`src/rtl/serial_cascade_compare.sv`:
```
// serial_cascade_compare
// Nibble-serial magnitude comparator. Scans the operands one 4-bit nibble per
// clock, starting at the LSB nibble. It produces the same one-hot {GT,LT,EQ}
// cascade code that a 4-bit cascade comparator stage accepts.
// Optional build macro: SERIAL_CMP_SIGNED_EN. When it is defined, the operands
// are two's complement. The sign bit of each operand is flipped when the
// operand is latched.
module serial_cascade_compare #(
  parameter int WIDTH = 16
) (
  input  logic             iClk,
  input  logic             iRst_n,
  input  logic             iStart,
  input  logic [WIDTH-1:0] iData_a,
  input  logic [WIDTH-1:0] iData_b,
  input  logic [2:0]       iCascade,
  output logic             oBusy,
  output logic             oDone,
  output logic [2:0]       oData
);

  localparam int N  = WIDTH / 4;
  localparam int CW = (N > 1) ? $clog2(N) : 1;
  localparam logic [CW-1:0] LAST_K = CW'(N - 1);
  localparam logic [CW-1:0] K_ONE  = CW'(1);
  localparam logic [CW-1:0] K_ZERO = CW'(0);

  typedef enum logic [0:0] {
    IDLE = 1'b0,
    RUN  = 1'b1
  } state_t;

  // One 4-bit slice. The higher nibble decides; on equality the incoming code passes.
  function automatic logic [2:0] sliceCompare(
    input logic [3:0] a,
    input logic [3:0] b,
    input logic [2:0] cin
  );
    logic [2:0] res;
    if (a > b) begin
      res = 3'b100;
    end else if (a < b) begin
      res = 3'b010;
    end else begin
      res = cin;
    end
    return res;
  endfunction

  state_t           state_r, state_s;
  logic [WIDTH-1:0] dataA_r, dataA_s;
  logic [WIDTH-1:0] dataB_r, dataB_s;
  logic [2:0]       cascade_r, cascade_s;
  logic [CW-1:0]    k_r, k_s;
  logic             busy_s;
  logic             done_s;
  logic [2:0]       result_s;
  logic [WIDTH-1:0] latchA_s;
  logic [WIDTH-1:0] latchB_s;
  logic [2:0]       slice_s;

`ifdef SERIAL_CMP_SIGNED_EN
  localparam logic [WIDTH-1:0] SIGN_MASK = {1'b1, {(WIDTH-1){1'b0}}};

  // Flipping the sign bit maps two's complement order onto unsigned order.
  always_comb begin
    latchA_s = iData_a ^ SIGN_MASK;
    latchB_s = iData_b ^ SIGN_MASK;
  end
`else
  // The operands are unsigned, so they are latched unchanged.
  always_comb begin
    latchA_s = iData_a;
    latchB_s = iData_b;
  end
`endif

  // Compare the current nibble. The operand registers shift right, so bits [3:0] hold nibble k.
  always_comb begin
    slice_s = sliceCompare(dataA_r[3:0], dataB_r[3:0], cascade_r);
  end

  // Next-state and next-output logic for the two-state controller.
  always_comb begin
    state_s   = state_r;
    dataA_s   = dataA_r;
    dataB_s   = dataB_r;
    cascade_s = cascade_r;
    k_s       = k_r;
    busy_s    = oBusy;
    done_s    = 1'b0;
    result_s  = oData;
    case (state_r)
      IDLE: begin
        if (iStart) begin
          dataA_s   = latchA_s;
          dataB_s   = latchB_s;
          cascade_s = iCascade;
          k_s       = K_ZERO;
          busy_s    = 1'b1;
          state_s   = RUN;
        end else begin
          state_s   = IDLE;
        end
      end
      RUN: begin
        cascade_s = slice_s;
        dataA_s   = dataA_r >> 3'd4;
        dataB_s   = dataB_r >> 3'd4;
        if (k_r == LAST_K) begin
          result_s = slice_s;
          done_s   = 1'b1;
          busy_s   = 1'b0;
          k_s      = K_ZERO;
          state_s  = IDLE;
        end else begin
          k_s      = k_r + K_ONE;
          state_s  = RUN;
        end
      end
      default: begin
        busy_s  = 1'b0;
        state_s = IDLE;
      end
    endcase
  end

  // State register. An asynchronous reset aborts any compare in flight.
  always_ff @(posedge iClk or negedge iRst_n) begin
    if (!iRst_n) begin
      state_r   <= IDLE;
      dataA_r   <= '0;
      dataB_r   <= '0;
      cascade_r <= 3'b001;
      k_r       <= K_ZERO;
      oBusy     <= 1'b0;
      oDone     <= 1'b0;
      oData     <= 3'b001;
    end else begin
      state_r   <= state_s;
      dataA_r   <= dataA_s;
      dataB_r   <= dataB_s;
      cascade_r <= cascade_s;
      k_r       <= k_s;
      oBusy     <= busy_s;
      oDone     <= done_s;
      oData     <= result_s;
    end
  end

endmodule

```
`config.mk`:
```
export PLATFORM = asap7
export DESIGN_NAME = serial_cascade_compare
export DESIGN_NICKNAME = d
export VERILOG_FILES = /design/src/rtl/serial_cascade_compare.sv
export SDC_FILE = /design/constraint.sdc
export NUM_CORES = 1
export LEC_CHECK = 0
export BUFFER_PORTS_ARGS = -buffer_cell BUFx3_ASAP7_75t_R
export CELL_PAD_IN_SITES_DETAIL_PLACEMENT = 1
export CELL_PAD_IN_SITES_GLOBAL_PLACEMENT = 1
export CORE_MARGIN = 1
export CORE_UTILIZATION = 41
export CORNER = WC
export DETAILED_ROUTE_END_ITERATION = 7
export PLACE_DENSITY_LB_ADDON = 0.15
export REMOVE_ABC_BUFFERS = 1
export SYNTH_ARGS = -nofsm -noshare
export SYNTH_HDL_FRONTEND = slang
export SYNTH_SLANG_ARGS = --single-unit
```
`constraint.sdc`:
```
# times in ps, capacitances in fF
create_clock -name iClk -period 345 [get_ports iClk]
set_input_delay 0 -clock iClk [delete_from_list [all_inputs] [get_ports iClk]]
set_output_delay 0 -clock iClk [all_outputs]
set_load 5 [all_outputs]
```
==> results of run 1 <==
final cells by class:
cell class,instances,area [um2]
clock buffers,8,0.714
fillers,581,29.2
inverters,14,0.685
multi-input cells,122,13.3
flip-flops and latches,43,16.3
well taps,64,1.87
tie cells,43,1.88
repair buffers,155,12.1
path summary, 6_finish.rpt:
path                                     end  slack (ps)  cells past startpoint
worst max-delay path              dataB_r[9]          11                      4
worst min-delay path                  k_r[1]           6                      4
worst max register to register    dataB_r[9]          11                      4
worst min register to register    dataA_r[0]          73                      1
max in group asynchronous       cascade_r[0]         192                      5
min in group asynchronous        dataB_r[11]          23                      6
critical path, stage by stage, from the launching register on:
cell and delay (ps):
DFFASRHQNx1 111, BUFx2 69, OA211x2 75, BUFx2 32, AOI21x1 17
power by group through the flow:
stage / combinational [mW] / clock (mW) / sequential (mW)
final: 0.237 / 0.0606 / 0.216
after global routing: 0.251 / 0.0653 / 0.219
after CTS: 0.236 / 0.0620 / 0.216
after detailed placement: 0.213 / 0 / 0.220
after global placement: 0.212 / 0 / 0.219
after floorplan: 0.161 / 0 / 0.224
through the flow:
| step | TNS, ps | cells | utilization | setup WS, ps |
|---|---|---|---|---|
| after floorplan | -4999 | 222 | - | -248 |
| after global placement | 0 | 340 | 0.510 | 14.7 |
| after detailed placement | 0 | 340 | 0.510 | 8.46 |
| after CTS | 0 | 441 | 0.609 | 4.35 |
| after global routing | 0 | 449 | 0.616 | 0.473 |
| final | 0 | 449 | 0.616 | 11.3 |
cells by family (layout without fill, tap and decap cells):
logic type,Yosys count,count (layout),synth area share
simple gates,47,47,0.129
fa+ha+maj,1,1,0.00409
buf+inv,36,177,0.0742
flops,43,43,0.509
compound gates,69,69,0.257
xor+xnor,5,5,0.0259
other cells,1,43,0.00136
registers in the layout (all words and copies together), names as in the netlist:
signal     count
oBusy          1
state_r        1
dataB_r       16
k_r            2
oData          3
dataA_r       16
cascade_r      3
oDone          1
what timing repair did:
item,in CTS,in global routing
resized for setup,0,0
setup buffers,0,1
hold buffers,93,7
hold endpoints to repair,70,7
setup endpoints to repair,0,1
cells in the final DEF, fill, tap and decap left out, types with 3 or more instances in the layout:
cell type and count:
BUFx2 115, NAND2x1 36, DFFASRHQNx1 43, AOI21x1 24
BUFx3 45, INVx1 11, NOR2x1 3, TIEHIx1 43
OA211x2 33
cell usage after synthesis, drive strengths merged:
cell type   n  area share
AO21        2      0.0055
NOR2        3      0.0082
TIEHI       1      0.0014
OA21        1      0.0032
NAND2      36       0.098
AND2        2      0.0055
AO221       2      0.0096
XOR2        2       0.010
OAI21       2      0.0073
OA211      33        0.12
DFFASRHQN  43        0.51
AOI21      24       0.087
AOI211      1      0.0055
BUF        22       0.053
AO32        1      0.0036
MAJ         1      0.0041
AOI221      1      0.0064
XNOR2       3       0.016
OR2         1      0.0027
INV        14       0.021
AND3        2      0.0055
AO22        2      0.0086
OR3         3      0.0086
layer usage:
metal	vias to the layer above	routed length (um)
M2	1426	249
M3	103	365
M1	1004	-
M4	28	36
M5	0	29
M6	0	0
M7	-	0
==> results_dict.tcl, run 1 <==
set metrics [dict create \
    setup_viol 0 \
    r2r_start "state_r" \
    worstSetupEndpointType "register" \
    fin_hold_ws_ps 5.62 \
    dr.pass1.iters 3 \
    drt-wirelength-per-cell_um 1.52 \
    clock_sinks 43 \
    drcViolationCount 0 \
    p_sw_uw 180 \
    cts_tree "built" \
    numPortBuffers 42 \
    root_buffer "BUFx2" \
    initial_utilization 0.421 \
    worstPathMaxFanout 19 \
    worst-setup-path-type "reg2reg" \
    startpoint_type "register" \
    p_seq_frac 0.420 \
    gp_congestion 0.520 \
    clkLatencyLatePin_ps 81 \
    layout.nets 422 \
    design_area_um2 46.9 \
    top_usage_layer "M3" \
    clock_skew_ps 8.64 \
    cap_violations 0 \
    grtUsagem3 0.157 \
    grt_overflow 0 \
    synth_area_um2 32.0 \
    dieArea_um2 118 \
    cts_inserted_buffers 5 \
    seq_area_frac_synth 0.509 \
    hold_violations 0 \
    layout-drive-gt1-share 0.545 \
    ir_drop_mv 3.10 \
    avgViaCountPerCell 5.70 \
    grt_pass1_vias 2532 \
    design.core.area_um2 76.0 \
    wl_um 681 \
    p_total_uw 514 \
    ys_ff_latch 43 \
    core.rowCount 32 \
    switching_share 0.350 \
    worstHoldStart "iStart" \
    die_y_um 10.8 \
    arrival_ps 387 \
    status "finished clean" \
    hp-class "in2reg" \
    fin_crit_sh 0.967 \
    drt.antenna.violating_nets 0 \
    grt_pass1_wl_um 1140 \
    m2_usage 0.149 \
    rsz0062_at_grt "false" \
    gr-usage-all-layers 0.0730 \
    post_dp_cell_area_um2 38.8 \
    combPwrFrac 0.462 \
    timing.slew.headroom 0.255 \
    io_pins 43 \
    drtIter0Drc 55 \
    finalCriticalPeriod_ps 334 \
    p_per_area_mw_per_mm2 11000 \
    yosysWarnings 1 \
    yosysUniqueCellTypes 31 \
    path_clk_slew_ps 58 \
    worstPathRequired_ps 399 \
    synthCells 202 \
    ctsHtreeMaxLevel 2 \
    leakage_nw 452 \
    grt_max_degree 35 \
    dieWidth_um 10.8 \
    clockBufferDepth 2 \
    clock.fmax_mhz 3000 \
    postSynthAreaPerCell_um2 0.159 \
    hpwl_um 411 \
    syn2layout_area_growth_pct 46.3 \
    routed-via-count 2561 \
    diodes 0 \
    p_clk_frac 0.118 \
    slew_violations 0 \
    worst_slew_pin_slew_ps 238 \
    grtUsagem4 0.0211 \
    startpoint "state_r" \
    internal_power_uw 333 \
]
Power figures use the tool's default switching activity.
==> run 2: changes to the inputs <==
- REMOVE_ABC_BUFFERS: 1 -> default
==> run 2 against run 1 <==
Sequential share of layout area grew 0.45 points. Utilization shrank 0.79 points. Worst setup slack lost 2.7 ps. Clock power grew 8.6%. Non-clock buffer count shrank 9. Clock-buffer cell count shrank 1. Global-route usage grew 0.64 points. Wire length grew 11%. Critical path depth grew 1. Critical path type unchanged. Highest routed layer unchanged.
==> results_dict.tcl, run 2 (synthesis results as in run 1) <==
set metrics [dict create \
    status "finished clean" \
    syn2layout_area_growth_pct 44.4 \
    seqCellArea_um2 16.3 \
    core.rowCount 32 \
    fin_crit_sh 0.975 \
    p_per_area_mw_per_mm2 11100 \
    hold_depth 4 \
    gp_congestion 0.526 \
    drcViolationCount 0 \
    worstSetupEndpointType "register" \
    cap_violations 0 \
    hp-class "in2reg" \
    avgViaCountPerCell 5.88 \
    drtIter0Drc 64 \
    clock_skew_ps 8.16 \
    dieWidth_um 10.8 \
    numPortBuffers 42 \
    slew_violations 0 \
    initial_utilization 0.421 \
    clkLatencyLatePin_ps 82 \
    clock.fmax_mhz 2970 \
    io_pins 43 \
    design.core.area_um2 76.0 \
    setup_viol 0 \
    m4WireLength_um 42 \
    grt_overflow 0 \
    worst_slew_pin_slew_ps 221 \
    hpwl_um 439 \
    rrSetupSlack_ps 9 \
    cts_tree "built" \
    cts_post_setup_buffers_inserted 0 \
    place_ws_ps 14.6 \
    path_cells "XNOR2x1, NAND2x1, OR3x1, OAI21x1, AO221x1" \
    leakage_nw 440 \
    clock_sinks 43 \
    timing.slew.headroom 0.309 \
    nFillCells 573 \
    arrival_ps 392 \
    grt_pass1_vias 2515 \
    startpoint_type "register" \
    worstPathMaxFanout 3 \
    drt-wirelength-per-cell_um 1.72 \
    m3_length_um 418 \
    max_stage_delay_ps 113 \
    root_buffer "BUFx2" \
    critPathSlowestCell "DFFASRHQNx1" \
    worst-setup-path-type "reg2reg" \
    m2Wirelength_um 262 \
    die_y_um 10.8 \
    grt_pass1_wl_um 1200 \
    post_cts_resized 0 \
    diodes 0 \
    multi_input_area_um2 13.3 \
    ff2ff_path_depth 5 \
    p_total_uw 516 \
    drt.antenna.violating_nets 0 \
    gr-usage-all-layers 0.0794 \
    ctsHtreeMaxLevel 2 \
    hold_violations 0 \
    layout_common_cells "BUFx2, DFFASRHQNx1, TIEHIx1, BUFx3, NAND2x1" \
    grt_max_degree 33 \
    setup_ws_ps 8.54 \
    layout.nets 413 \
    finalCriticalPeriod_ps 336 \
    layout-drive-gt1-share 0.535 \
    ir_drop_mv 3.17 \
    cts_inserted_buffers 5 \
    top_regs "dataA_r (16), dataB_r (16)" \
    worstPathRequired_ps 400 \
    rsz0062_at_grt "true" \
    dieArea_um2 118 \
    path_clk_slew_ps 62 \
    wl_um 755 \
    clockBufferDepth 2 \
    mostFrequentLayoutCell "BUFx2" \
    routed-via-count 2585 \
    dr.pass1.iters 4 \
]
==> run 2: cell types whose count changed in the layout (fill, tap and decap cells not counted), sizes merged <==
cell,before,now
INV,14,15
BUF,163,153
==> run 2: worst paths after layout <==
check / startpoint / end
worst min register to register: dataA_r[6] / dataA_r[2]
worst min-delay path: iStart / k_r[1]
min in group asynchronous: iRst_n / dataB_r[11]
worst max register to register: dataA_r[2] / cascade_r[1]
max in group asynchronous: iRst_n / cascade_r[0]
worst max-delay path: dataA_r[2] / cascade_r[1]
==> run 2: per-stage QoR <==
stage / cells / hold WS, ps / cell area, um2 / setup TNS [ps] / util
finish: 440 / 8.82 / 46.3 / 0 / 0.609
global route: 440 / 5.07 / 46.3 / -3.21 / 0.609
CTS: 432 / 0.787 / 45.7 / 0 / 0.601
detailed placement: 339 / 31.8 / 38.7 / 0 / 0.509
global placement: 339 / 31.2 / 38.7 / 0 / 0.509
floorplan: 244 / -42.8 / 33.9 / 0 / -
==> run 2: layer usage <==
metal | part of all wire | track usage
M2 | 0.35 | 0.151
M3 | 0.55 | 0.180
M4 | 0.056 | 0.0237
M5 | 0.042 | 0.0299
M6 | 0 | 0
M7 | 0 | 0
==> run 2: final cells by class <==
| type | instances | share of cell area |
|---|---|---|
| clock buffers | 7 | 0.0154 |
| inverters | 14 | 0.0148 |
| tie cells | 43 | 0.0406 |
| clock inverters | 1 | 0.00189 |
| multi-input cells | 122 | 0.288 |
| flip-flops and latches | 43 | 0.352 |
| well taps | 64 | 0.0403 |
| repair buffers | 146 | 0.247 |
==> run 2: timing repair <==
item	in CTS	in global routing
endpoints found under the setup margin	0	1
hold endpoints to repair	68	8
hold buffers	85	8
==> run 2: where the power goes <==
group / switching, mW / internal (mW)
clock: 0.0376 / 0.0281
sequential: 0.0363 / 0.181
combinational: 0.111 / 0.122
total: 0.185 / 0.331
==> run 2: worst max-delay path: cells and delay by family (launching register included) <==
kind	cells	cell delay, ps
xor+xnor	1	44
compound gates	2	71
flops	1	113
simple gates	2	82
==> run 3: changes to the inputs <==
- CAP_MARGIN: default -> 20
- CTS_BUF_LIST: default -> BUFx16f_ASAP7_75t_R
==> run 3 against run 2 <==
Clock-buffer cell count fell by 2. Via count fell by 15%. Die area did not move. Sequential cell count did not move. Sequential share of layout area rose by 4.0 points. Final area fell by 10%. Critical path depth did not move. Critical path type unchanged.
==> results_dict.tcl, run 3 (synthesis results as in run 1) <==
set metrics [dict create \
    worstPathRequired_ps 371 \
    drt.antenna.violating_nets 0 \
    routed-via-count 2208 \
    cts_tree "built" \
    drtIter0Drc 90 \
    gr-usage-all-layers 0.0670 \
    p_total_uw 561 \
    clock_skew_ps 3.01 \
    fin_setup_tns_ps 0 \
    worst-setup-path-type "reg2reg" \
    arrival_ps 356 \
    design.core.area_um2 76.0 \
    cap_violations 0 \
    clockBufferDepth 2 \
    clock.fmax_mhz 3030 \
    setup_ws_ps 15.3 \
    dieWidth_um 10.8 \
    grt_pass1_vias 2141 \
    initial_utilization 0.421 \
    clkLatencyLatePin_ps 56 \
    p_per_area_mw_per_mm2 13500 \
    core.rowCount 32 \
    fin_crit_sh 0.956 \
    timing.slew.headroom 0.360 \
    leakage_nw 387 \
    top_regs "dataA_r (16), dataB_r (16)" \
    grt_max_degree 31 \
    worst_slew_pin_slew_ps 205 \
    wl_um 617 \
    slew_violations 0 \
    cts_inserted_buffers 5 \
    startpoint_type "register" \
    dieArea_um2 118 \
    dr.pass1.iters 2 \
    hpwl_um 439 \
    layout_common_cells "DFFASRHQNx1, TIEHIx1, BUFx3" \
    clock_sinks 43 \
    drcViolationCount 0 \
    hold_violations 0 \
    cts_post_setup_buffers_inserted 0 \
    grt_overflow 0 \
    ctsHtreeMaxLevel 2 \
    layout.nets 334 \
    die_y_um 10.8 \
    setup_viol 0 \
    worstPathMaxFanout 3 \
    worstSetupEndpointType "register" \
    nFillCells 518 \
    drt-wirelength-per-cell_um 1.71 \
    numPortBuffers 42 \
    ir_drop_mv 3.77 \
    syn2layout_area_growth_pct 29.6 \
    finalCriticalPeriod_ps 330 \
    diodes 0 \
    layout-drive-gt1-share 0.411 \
    io_pins 43 \
    hp-class "in2async" \
    grt_pass1_wl_um 1030 \
    post_cts_resized 0 \
    avgViaCountPerCell 6.12 \
    rsz0062_at_grt "false" \
    path_clk_slew_ps 16 \
    status "finished clean" \
    gp_congestion 0.526 \
    root_buffer "BUFx16f" \
    place_ws_ps 14.6 \
]
## run 3: cell count changes in the layout (fill, tap and decap cells not counted)
cell	previous run	this run
BUFx16f	0	5
BUFx2	106	22
BUFx8	2	0
INVx2	2	4
## run 3: power breakdown
group          total [mW]  internal (mW)  switching [mW]  leakage [nW]
combinational       0.215          0.110           0.105           252
clock               0.127         0.0804          0.0463          38.2
sequential          0.219          0.183          0.0360          96.9
## run 3: per-layer routing
metal  wire, um  vias to the layer above  track usage
M4           38                       26       0.0237
M1            -                      830            -
M3          324                      101        0.139
M7            0                        -            0
M2          227                     1251        0.141
M5           26                        0       0.0233
M6            0                        0            0
## run 3: what timing repair did
item / CTS / global route
setup endpoints to repair: 0 / 0
hold buffers: 14 / 0
endpoints found under the hold margin: 42 / 0
## run 3: final timing paths
path	from	to	slack, ps	depth (start not counted)
max	dataA_r[2]	oData[1]	15	5
min	iRst_n	cascade_r[0]	0.4	4
max reg2reg	dataA_r[2]	oData[1]	15	5
min reg2reg	dataA_r[9]	dataA_r[5]	79	1
max in group asynchronous	iRst_n	cascade_r[1]	207	5
min in group iClk	iCascade[2]	cascade_r[2]	3	4
## run 3: cell type report
cell class / instances / area, um2 / share of cell area
clock buffers: 5 / 1.60 / 0.0386
flip-flops and latches: 43 / 16.3 / 0.393
well taps: 64 / 1.87 / 0.0449
inverters: 14 / 0.685 / 0.0165
clock inverters: 3 / 0.204 / 0.00492
tie cells: 43 / 1.88 / 0.0453
multi-input cells: 122 / 13.3 / 0.321
repair buffers: 67 / 5.66 / 0.136
## run 3: critical path, cell delays in order (launching register included)
cell	delay (ps)
DFFASRHQNx1	99
XNOR2x1	41
NAND2x1	20
OR3x1	59
NOR2x1	32
AO221x2	49
## run 3: through the flow
step / instance area [um2] / util / cells / hold slack (ps)
global placement: 38.7 / 0.509 / 339 / 31.2
finish: 41.5 / 0.546 / 361 / 0.395
CTS: 41.5 / 0.546 / 361 / 1.36
floorplan: 33.9 / - / 244 / -42.8
global route: 41.5 / 0.546 / 361 / 4.00
detailed placement: 38.7 / 0.509 / 339 / 31.8
